===== config.mk =====
export PLATFORM = asap7
export DESIGN_NAME = unidad_fetch
export DESIGN_NICKNAME = d
export VERILOG_FILES = /design/src/rtl/unidad_fetch.sv
export SDC_FILE = /design/constraint.sdc
export NUM_CORES = 1
export LEC_CHECK = 0
export BUFFER_PORTS_ARGS = -buffer_cell BUFx4_ASAP7_75t_R
export CAP_MARGIN = 20
export CORE_AREA = 1 1 19.4 19.6
export CORNER = WC
export DETAILED_ROUTE_END_ITERATION = 8
export DIE_AREA = 0 0 20.4 20.6
export PLACE_DENSITY = 0.62
export REMOVE_ABC_BUFFERS = 1
export SLEW_MARGIN = 20
export SYNTH_ARGS = -nofsm -noshare
export SYNTH_HDL_FRONTEND = slang
export SYNTH_SLANG_ARGS = --single-unit

===== constraint.sdc =====
# times in ps, capacitances in fF
create_clock -name clk -period 580 [get_ports clk]
set_input_delay 58 -clock clk [delete_from_list [all_inputs] [get_ports clk]]
set_output_delay 58 -clock clk [all_outputs]
set_load 5 [all_outputs]

===== src/rtl/unidad_fetch.sv =====
// =============================================================================
// Module      : unidad_fetch
// Description : Fetch stage ahead of a combinational instruction ROM. Holds the
//               PC, drives the ROM word address and registers IF/ID.
//               Optional macro HALT_DETECT_EN: 32'hFFFF_FFFF acts as halt.
// Revision    : 1.0 - initial release
// =============================================================================
`default_nettype none

module unidad_fetch #(
    parameter logic [31:0] RESET_PC   = 32'h0000_0000,
    parameter int          ADDR_WIDTH = 4,
    parameter int          CNT_WIDTH  = 16
) (
    input  logic                  clk,
    input  logic                  rst_n,
    input  logic                  stall_i,
    input  logic                  redirect_i,
    input  logic [31:0]           redirect_pc_i,
    input  logic                  halt_i,
    output logic [ADDR_WIDTH-1:0] address,
    input  logic [31:0]           instruction,
    output logic [31:0]           pc_o,
    output logic [31:0]           if_id_instr_o,
    output logic [31:0]           if_id_pc_o,
    output logic [31:0]           if_id_pc4_o,
    output logic                  if_id_valid_o,
    output logic                  halted_o,
    output logic                  misalign_o,
    output logic [CNT_WIDTH-1:0]  fetch_count_o
);

    localparam logic [0:0] ST_RUN    = 1'b0;
    localparam logic [0:0] ST_HALTED = 1'b1;

    logic [0:0]           state_q, state_d;
    logic [31:0]          pc_q, pc_d;
    logic [31:0]          ifid_instr_q, ifid_instr_d;
    logic [31:0]          ifid_pc_q, ifid_pc_d;
    logic [31:0]          ifid_pc4_q, ifid_pc4_d;
    logic                 ifid_valid_q, ifid_valid_d;
    logic                 misalign_q, misalign_d;
    logic [CNT_WIDTH-1:0] cnt_q, cnt_d;

    logic [31:0]          w_pc4;
    logic                 w_halt_word;

    assign w_pc4 = pc_q + 32'd4;

`ifdef HALT_DETECT_EN
    assign w_halt_word = (instruction == 32'hFFFF_FFFF);
`else
    assign w_halt_word = 1'b0;
`endif

    always_comb begin
        state_d      = state_q;
        pc_d         = pc_q;
        ifid_instr_d = ifid_instr_q;
        ifid_pc_d    = ifid_pc_q;
        ifid_pc4_d   = ifid_pc4_q;
        ifid_valid_d = ifid_valid_q;
        misalign_d   = misalign_q;
        cnt_d        = cnt_q;

        // Redirect wins in both states and always flushes IF/ID.
        if (redirect_i) begin
            state_d      = ST_RUN;
            pc_d         = {redirect_pc_i[31:2], 2'b00};
            ifid_valid_d = 1'b0;
            if (redirect_pc_i[1:0] != 2'b00) begin
                misalign_d = 1'b1;
            end
        end else if (state_q == ST_HALTED) begin
            ifid_valid_d = 1'b0;
        end else if (halt_i) begin
            state_d      = ST_HALTED;
            ifid_valid_d = 1'b0;
        end else if (stall_i) begin
            state_d = ST_RUN;
        end else if (w_halt_word) begin
            state_d      = ST_HALTED;
            ifid_valid_d = 1'b0;
        end else begin
            ifid_instr_d = instruction;
            ifid_pc_d    = pc_q;
            ifid_pc4_d   = w_pc4;
            ifid_valid_d = 1'b1;
            pc_d         = w_pc4;
            if (cnt_q != {CNT_WIDTH{1'b1}}) begin
                cnt_d = cnt_q + CNT_WIDTH'(1);
            end
        end
    end

    always_ff @(posedge clk or negedge rst_n) begin
        if (!rst_n) begin
            state_q      <= ST_RUN;
            pc_q         <= RESET_PC;
            ifid_instr_q <= 32'd0;
            ifid_pc_q    <= 32'd0;
            ifid_pc4_q   <= 32'd0;
            ifid_valid_q <= 1'b0;
            misalign_q   <= 1'b0;
            cnt_q        <= '0;
        end else begin
            state_q      <= state_d;
            pc_q         <= pc_d;
            ifid_instr_q <= ifid_instr_d;
            ifid_pc_q    <= ifid_pc_d;
            ifid_pc4_q   <= ifid_pc4_d;
            ifid_valid_q <= ifid_valid_d;
            misalign_q   <= misalign_d;
            cnt_q        <= cnt_d;
        end
    end

    // Word address wraps naturally by truncation of the PC.
    assign address       = pc_q[ADDR_WIDTH+1:2];
    assign pc_o          = pc_q;
    assign if_id_instr_o = ifid_instr_q;
    assign if_id_pc_o    = ifid_pc_q;
    assign if_id_pc4_o   = ifid_pc4_q;
    assign if_id_valid_o = ifid_valid_q;
    assign halted_o      = (state_q == ST_HALTED);
    assign misalign_o    = misalign_q;
    assign fetch_count_o = cnt_q;

endmodule

`default_nettype wire


==> summary.txt, run 1 <==
Post-synthesis compound-gate area fraction: 16.73%
Crit start category: flip-flop
Mapped Area: 99.77 µm²
DR vias: 7787
ANT cells: 0
Max Freq: 1893 MHz
Setup TNS: 0 ps
DRC violation count after routing: 0
Routed M3 length: 1.188 mm
Max-cap viol count: 0
Final Setup Violations: 0
Crit path arrival time: 642 ps
CTS sink cnt: 141
Hold Vio Cnt, Final: 0
RSZ-0062 raised after global routing: no
GRT Total Usage: 7.518%
Post-synth ARST share: 100.0%
PwrDens: 5591 nW/µm²
CTS Buffer Depth: 2
Post-synthesis adder-cell area fraction: 0%
Slew of the pin with the lowest slew margin: 185.9 ps
Non-filler cells, final: 1274
Gp weighted congestion: 0.5446
Detail Route Antenna Nets: 0
Critical path required time: 694 ps
Pleak: 1470 nW
Largest net degree at the start of global routing: 68
Setup CP Type: reg -> reg
Die W: 20.40 µm
Synth-to-Final Area Change: 41.65%
Combinational family with the most area after synthesis: compound AO/OA/AOI/OAI gates
Grt M4 use: 2.786%
Dpl cell area: 130.6 µm²
H-tree levels: 4
Share of cells above drive strength 1: 41.56%
Count of different cell masters after synthesis: 34
CTS tree: done
Iter 0 DRT Violations: 170
Design area: 141.3 µm²
Routed WL: 2.574 mm
Dpl cells: 1165
Clk pin slew, worst setup/hold paths: 23 ps
Initial core utilization: 29.60%
Slew margin rel.: 41.91%
Number of global-route vias before repair: 7398
Flops & latches, synth: 141
Global-route wire length before repair: 3.956 mm
M2 usage: 17.84%
Register area share after synthesis: 53.57%
CTS root buffer: BUFx4
Ports: 220
CP Capture Type: flip-flop
Core Util, Final: 41.92%
Max rail drop VDD: 1.826 mV
Slew Viols, Final: 0
Core area: 337.1 µm²
Most common cell after layout, fill and taps aside: BUFx4
Status: finished clean
Power, Total: 0.7901 mW
Worst min path class: in -> async
Setup Skew: 8.327 ps
M3 Resource Use GR: 14.09%
Post-DR vias/cell: 6.112
Die H: 20.60 µm
Synth Flop Type: DFFASRHQNx1
Clock latency on the worst-skew pair: 126 ps
Minimum clock period after layout: 528.2 ps
DPL Wire Length: 1.854 mm
Simple-Gate Fraction of Synth Area: 15.84%
Tcrit/Tclk final: 91.06%
Fin nets: 1194
Post-synthesis xor/xnor area fraction: 4.048%
DR pass1 iterations: 4
GR peak layer: M2
Crit-path max FO: 7
DRT M2 WL: 1.046 mm
Ys Warns: 1
Post-synthesis instance total: 692
Die area: 420.2 µm²
Routed len/inst: 2.020 µm
GRT Residual Overflow: 0
Clock buffer count from CTS: 17
FP Rows: 68
M4 WL: 252 µm
Syn avg cell area: 0.1442 µm²
Most frequent cells in the layout: BUFx4, INVx1, DFFASRHQNx1, TIEHIx1, BUFx2
Number of I/O port buffers: 213
[worst max-delay path, cell delays in order, from the launching register on]
cell	delay, ps
DFFASRHQNx1	118
OR3x1	76
OR3x2	77
OR3x2	73
OR4x1	70
XNOR2x1	37
AO222x2	64
[synthesized netlist by cell type, types with 2 or more instances]
| cell | number | area [µm²] |
|---|---|---|
| OR4x1 | 12 | 1.225 |
| NOR2x1 | 24 | 2.100 |
| XNOR2x2 | 23 | 3.689 |
| OA211x2 | 3 | 0.3499 |
| AOI21x1 | 10 | 1.166 |
| AND2x2 | 50 | 4.374 |
| AO22x1 | 6 | 0.7873 |
| OR2x2 | 12 | 1.050 |
| AO222x2 | 2 | 0.3499 |
| AND4x1 | 3 | 0.3062 |
| AO21x1 | 76 | 6.648 |
| OR3x1 | 23 | 2.012 |
| XNOR2x1 | 2 | 0.3499 |
| OR5x1 | 4 | 0.4666 |
| AO221x1 | 15 | 2.187 |
| NAND2x1 | 32 | 2.799 |
| OA21x2 | 33 | 3.368 |
| DFFASRHQNx1 | 141 | 53.45 |
| AND3x1 | 10 | 0.8748 |
| AOI211x1 | 2 | 0.3499 |
| OAI21x1 | 10 | 1.166 |
| OR3x2 | 2 | 0.2041 |
| BUFx2 | 42 | 3.062 |
| INVx1 | 145 | 6.342 |
[repair_timing]
action | CTS | global route
setup buffers | 0 | 0
hold buffers | 73 | 4
endpoints found under the hold margin | 117 | 3
[layer usage]
layer	part of all wire (%)	vias to the layer above
M4	9.8	109
M6	0	0
M2	41	4331
M5	3.3	0
M7	0	-
M3	46	445
M1	-	2902
[layout make-up]
class / instances / area, µm²
Inverter: 146 / 6.401
Fill cell: 1704 / 195.8
Tap cell: 136 / 3.966
Clock inverter: 8 / 0.6707
Sequential cell: 141 / 53.45
Timing Repair Buffer: 313 / 29.52
Tie cell: 147 / 6.430
Multi-Input combinational cell: 359 / 36.54
Clock buffer: 24 / 4.345
[sequential cells by signal (all words and copies together), names as in the netlist]
signal,cells
pc_o,30
if_id_valid_o,1
misalign_o,1
if_id_instr_o,32
if_id_pc_o,30
halted_o,1
if_id_pc4_o,30
fetch_count_o,16
[where the power goes]
group / internal [mW] / total [mW] / switching, mW
Combinational: 0.134 / 0.299 / 0.164
Sequential: 0.250 / 0.277 / 0.0269
Clock: 0.124 / 0.214 / 0.0894
[kinds of logic (layout without fill, tap and decap cells)]
| kind of cell | Yosys count | in the layout |
|---|---|---|
| xor gates and xnor gates | 25 | 25 |
| DFF | 141 | 141 |
| and+or+nand+nor | 175 | 175 |
| buffers and inverters | 190 | 491 |
| other | 2 | 147 |
| AOI/OAI and AO/OA | 159 | 159 |
[worst paths after layout]
kind	from	end	depth (start not counted)	slack [ps]
worst max-delay path	pc_o[6]	pc_o[28]	6	52
worst min-delay path	rst_n	if_id_pc4_o[2]	4	2
worst max register to register	pc_o[6]	pc_o[28]	6	52
worst min register to register	if_id_pc_o[2]	if_id_pc_o[2]	1	84
max in group asynchronous	rst_n	if_id_instr_o[13]	4	490
min in group clk	redirect_pc_i[20]	pc_o[20]	3	10
[per-stage QoR]
stage	setup WS [ps]	hold WS [ps]
global route	38.25	0.2998
detailed placement	54.02	74.39
floorplan	-512.0	29.75
finish	51.84	1.983
global placement	60.02	74.11
CTS	47.39	0.6544
Power figures use the tool's default switching activity.
==> run 2: changes to the inputs <==
Settings changed: CTS_BUF_LIST from default to BUFx4_ASAP7_75t_R BUFx8_ASAP7_75t_R.
==> run 2 against run 1 <==
Compared with the run above:
- via count down 1.5%
- clock-buffer cell count down 2
- clock skew down 0.38 ps
- setup slack worse by 1.3 ps
- combinational power about the same
- sequential cell count unchanged
- utilization down 0.33 points
- register-to-register slack about the same
- wire length down 0.39%
==> summary.txt, run 2 (synthesis gave the netlist of run 1 again) <==
Status: finished clean
Crit start category: flip-flop
GRT Total Usage: 7.391%
Final Setup Violations: 0
GRT Residual Overflow: 0
CTS Buffer Depth: 2
Number of I/O port buffers: 213
CTS tree: done
Most frequent cells in the layout: BUFx4, INVx1, DFFASRHQNx1, TIEHIx1, BUFx2
Die W: 20.40 µm
Reg2Reg Capture Point: pc_o[28]
Filler cells: 1691
Routed M3 length: 1.185 mm
Critical path required time: 687 ps
Most used cell, CP: OR3x2
Clk pin slew, worst setup/hold paths: 26 ps
CP peak stage delay: 119 ps
Die area: 420.2 µm²
Worst min path class: in -> async
Gp weighted congestion: 0.5446
Minimum clock period after layout: 529.5 ps
Slew of the pin with the lowest slew margin: 182.9 ps
Area of the multi-input gates: 36.54 µm²
Slew Viols, Final: 0
PwrDens: 5413 nW/µm²
CP Capture Type: flip-flop
Crit-path max FO: 7
Global-route wire length before repair: 3.870 mm
Pleak: 1445 nW
Ports: 220
Dpl cell area: 130.6 µm²
Post-DR vias/cell: 6.052
Worst reg2reg startpoint: pc_o[6]
RSZ-0062 raised after global routing: no
Core area: 337.1 µm²
Number of global-route vias before repair: 7150
M4 WL: 246 µm
Share of cells above drive strength 1: 41.25%
Die H: 20.60 µm
Fin nets: 1188
Setup CP Type: reg -> reg
CTS sink cnt: 141
H-tree levels: 4
Design area: 140.2 µm²
DRT M2 WL: 1.042 mm
Clock buffer count from CTS: 17
DRC violation count after routing: 0
CTS root buffer: BUFx4
DR vias: 7674
Crit path arrival time: 636 ps
Initial core utilization: 29.60%
Largest net degree at the start of global routing: 68
Max-cap viol count: 0
Reg2reg setup slack: 51 ps
DR pass1 iterations: 4
Setup Skew: 7.947 ps
Most common cell after layout, fill and taps aside: BUFx4
DPL Wire Length: 1.854 mm
Crit path max-delay cell type: DFFASRHQNx1
Max rail drop VDD: 1.584 mV
Routed WL: 2.564 mm
Slew margin rel.: 42.86%
ANT cells: 0
Clock latency on the worst-skew pair: 117 ps
Hold Vio Cnt, Final: 0
Max Freq: 1889 MHz
DP Worst Slack: 54.02 ps
Worst R2R Path Depth: 6
Synth-to-Final Area Change: 40.54%
Final setup margin: 50.51 ps
Max reg flops: 32
FP Rows: 68
Sequential Area: 53.45 µm²
Detail Route Antenna Nets: 0
Hold buffers post-CTS: 33
Post-CTS setup buffer count: 0
Routed len/inst: 2.022 µm
Tcrit/Tclk final: 91.29%
Iter 0 DRT Violations: 156
Worst path cell trace: OR3x1 -> OR3x2 -> OR3x2 -> OR4x1 -> XNOR2x1 -> AO222x2
==> run 2: changes by cell type in the layout (fill, tap and decap cells not counted), sizes merged <==
cell / change
INV: +2
BUF: -8
==> run 2: cell type report <==
class | instances | share of cell area, %
Sequential cell | 141 | 38.12
Multi-Input combinational cell | 359 | 26.06
Timing Repair Buffer | 307 | 20.74
Tie cell | 147 | 4.586
Inverter | 146 | 4.565
Tap cell | 136 | 2.828
Clock buffer | 22 | 2.537
Clock inverter | 10 | 0.5615
==> run 2: per-layer routing <==
layer,track usage (%),vias up,part of all wire [%]
M7,0,-,0
M5,2.377,0,3.5
M6,0,0,0
M2,17.61,4250,41
M1,-,2890,-
M4,2.861,109,9.6
M3,13.66,425,46
==> run 2: critical path: cells and delay by family, from the launching register on <==
family           cells  cell delay [ps]
AO/OA/AOI/OAI        1               64
flip-flops           1              119
XOR/XNOR             1               37
AND/OR/NAND/NOR      4              298
==> run 2: power breakdown <==
part           internal [mW]  total, mW  switching [mW]
clock                 0.0976      0.184          0.0860
combinational          0.134      0.299           0.164
sequential             0.250      0.277          0.0269
total                  0.481      0.759           0.276
==> run 2: metrics by stage <==
stage	power (mW)	utilization (%)	setup TNS, ps	hold slack (ps)	std cells
after floorplan	0.4624	-	-46379	29.75	793
after global placement	0.5729	38.74	0	74.11	1165
after detailed placement	0.5743	38.74	0	74.39	1165
after CTS	0.7625	40.77	0	0.3187	1230
after global routing	0.7862	41.60	0	0.8305	1268
final	0.7590	41.60	0	10.36	1268
==> run 2: worst max-delay path by stage <==
stage | start | endpoint | slack (ps)
after CTS | pc_o[6] | pc_o[28] | 48
after floorplan | redirect_i | fetch_count_o[10] | -512
after global placement | pc_o[6] | pc_o[28] | 60
after detailed placement | pc_o[6] | pc_o[28] | 54
final | pc_o[6] | pc_o[28] | 51
after global routing | pc_o[6] | pc_o[28] | 39
==> run 3: changes to the inputs <==
Settings changed: ABC_AREA from default to 1, CORE_AREA 1 1 19.4 19.6 to 1 1 20.3 20.5, DIE_AREA 0 0 20.4 20.6 to 0 0 21.3 21.5, PLACE_DENSITY 0.62 to 0.61.
==> run 3 against run 2 <==
Compared with the run above:
- clock skew rose by 0.14 ps
- sequential power about the same
- wire length rose by 4.3%
- sequential cell count is the same
- power is 3.0% higher
- register-to-register slack gained 67 ps
- critical path depth rose by 1
- critical endpoint is now fetch_count_o[1]
- largest power group unchanged
- highest routed layer unchanged
==> summary.txt, run 3 <==
Status: finished clean
Post-synthesis instance total: 802
CTS Buffer Depth: 2
CP Capture Type: flip-flop
Hold buffers post-CTS: 68
Reg2Reg Capture Point: fetch_count_o[1]
Max reg flops: 32
CTS root buffer: BUFx4
GRT Total Usage: 7.160%
DP Worst Slack: 111.0 ps
Final Setup Violations: 0
Routed len/inst: 1.899 µm
Clk pin slew, worst setup/hold paths: 25 ps
Area contributors post-synth: DFFASRHQNx1, NOR2x1, NAND2x1
DRC violation count after routing: 0
Yosys top cell by area: DFFASRHQNx1
DR pass1 iterations: 4
Share of cells above drive strength 1: 32.39%
Flops & latches, synth: 141
Pint: 0.4839 mW
Max-cap viol count: 0
ANT cells: 0
Max rail drop VDD: 1.615 mV
Reg2reg setup slack: 118 ps
Top-count cell post-synth: INVx1
Non-filler cells, final: 1408
Global-route wire length before repair: 4.118 mm
Final setup margin: 117.7 ps
Filler cells: 1898
Most common cell after layout, fill and taps aside: BUFx4
Gate power share: 40.9%
PwrDens: 5141 nW/µm²
Crit-path max FO: 8
Fin nets: 1323
Hold Vio Cnt, Final: 0
Die H: 21.50 µm
Slew margin rel.: 31.43%
H-tree levels: 4
Slew Viols, Final: 0
Largest net degree at the start of global routing: 67
Tcrit/Tclk final: 79.70%
Die area: 458.0 µm²
Core area: 368.5 µm²
Share of the synthesized area in the top cell type: 48.67%
Ports: 220
Synth-to-Final Area Change: 38.54%
Worst R2R Path Depth: 7
Slew of the pin with the lowest slew margin: 219.4 ps
Count of different cell masters after synthesis: 30
Hold Path Depth: 4
Syn avg cell area: 0.1369 µm²
Register area share after synthesis: 48.67%
Clk network pwr share: 23.3%
Number of I/O port buffers: 213
Detail Route Antenna Nets: 0
Crit path arrival time: 544 ps
Clock buffer count from CTS: 17
CP peak stage delay: 120 ps
Minimum clock period after layout: 462.3 ps
Initial core utilization: 29.80%
Crit path max-delay cell type: DFFASRHQNx1
Routed WL: 2.674 mm
Hold Path Sink: pc_o[14]
Setup CP Type: reg -> reg
CTS tree: done
Worst min path class: in -> reg
Number of global-route vias before repair: 7820
Power, Total: 0.7821 mW
CTS sink cnt: 141
Critical path required time: 662 ps
WP buf/inv: 1
HP Start: redirect_pc_i[14]
DR vias: 8293
GRT Residual Overflow: 0
Switching share of power: 37.94%
Crit start category: flip-flop
Worst path cell trace: NOR2x2 -> NAND2x1 -> NOR2x1 -> AOI21x1 -> BUFx2 -> NAND2x1 -> AOI21x1
Share of power burned in registers: 35.7%
Ys Warns: 1
Iter 0 DRT Violations: 111
Mapped Area: 109.8 µm²
Synth Flop Type: DFFASRHQNx1
DPL Wire Length: 2.019 mm
Setup Skew: 8.088 ps
Gp weighted congestion: 0.5432
Post-DR vias/cell: 5.890
Top post-synthesis cells by count: INVx1, DFFASRHQNx1, NOR2x1, NAND2x1, AO21x1
Post-CTS setup buffer count: 0
Post-synth ARST share: 100.0%
Sw power: 0.2967 mW
RSZ-0062 raised after global routing: no
Delay-heaviest family, CP: simple AND/OR/NAND/NOR gates
Most frequent cells in the layout: BUFx4, INVx1, DFFASRHQNx1, TIEHIx1, NOR2x1
Dpl cells: 1273
Max Freq: 2163 MHz
Pleak: 1512 nW
Clock latency on the worst-skew pair: 117 ps
Levels on crit path: 7
Worst reg2reg startpoint: fetch_count_o[8]
FP Rows: 71
Die W: 21.30 µm
run 3: cell types whose count changed after synthesis, sizes merged, moves of 22 or more:
cell,before,now
NOR2,24,142
NAND2,32,82
OAI21,10,54
OA21,33,1
AND2,50,23
AOI22,0,25
XNOR2,25,1
OR3,25,3
run 3: logic make-up after synthesis:
| group | Yosys count | share of synthesized area (%) |
|---|---|---|
| xor+xnor | 12 | 1.753 |
| simple gates | 268 | 22.09 |
| buf+inv | 200 | 9.241 |
| flops | 141 | 48.67 |
| compound gates | 179 | 18.16 |
| other cells | 2 | 0.07966 |
run 3: layer usage:
metal	global-route usage, %	wire [µm]
M2	16.33	1074
M3	13.48	1243
M6	0	0
M4	3.034	245
M7	0	0
M5	2.460	111
run 3: area by class of cell:
cell class	instances	area, µm²	share of cell area (%)
timing repair buffer	328	30.65	20.14
multi-input combinational	459	46.13	30.32
inverter	160	7.057	4.638
tie	147	6.430	4.226
sequential	141	53.45	35.13
clock inverter	8	0.4811	0.3162
tap	142	4.141	2.722
clock buffer	23	3.805	2.501
run 3: power by group through the flow:
stage	Clock [mW]	Combinational, mW	Sequential (mW)
3_5_place_dp	0	0.313	0.283
5_1_grt	0.195	0.336	0.283
4_1_cts	0.188	0.320	0.280
3_3_place_gp	0	0.312	0.283
6_report	0.183	0.320	0.279
2_1_floorplan	0	0.208	0.279
run 3: through the flow:
stage	utilization, %	setup TNS [ps]	hold slack (ps)	cell area (µm²)
4_1_cts	40.57	0	0.09961	149.5
6_report	41.28	0	8.356	152.1
5_1_grt	41.28	0	0.03642	152.1
2_1_floorplan	-	-68304	29.75	113.1
3_3_place_gp	38.04	0	81.48	140.2
3_5_place_dp	38.04	0	82.13	140.2
run 3: how the worst max path moves through the flow:
stage / start / end
2_1_floorplan: halted_o / if_id_pc4_o[4]
3_3_place_gp: redirect_i / fetch_count_o[11]
3_5_place_dp: redirect_i / fetch_count_o[11]
4_1_cts: fetch_count_o[1] / fetch_count_o[2]
5_1_grt: fetch_count_o[1] / fetch_count_o[2]
6_report: fetch_count_o[8] / fetch_count_o[1]
run 3: worst reg2reg max path, stage by stage (launching register included):
cell and delay, ps:
DFFASRHQNx1 120, NOR2x2 45, NAND2x1 43, NOR2x1 38
AOI21x1 68, BUFx2 73, NAND2x1 22, AOI21x1 19
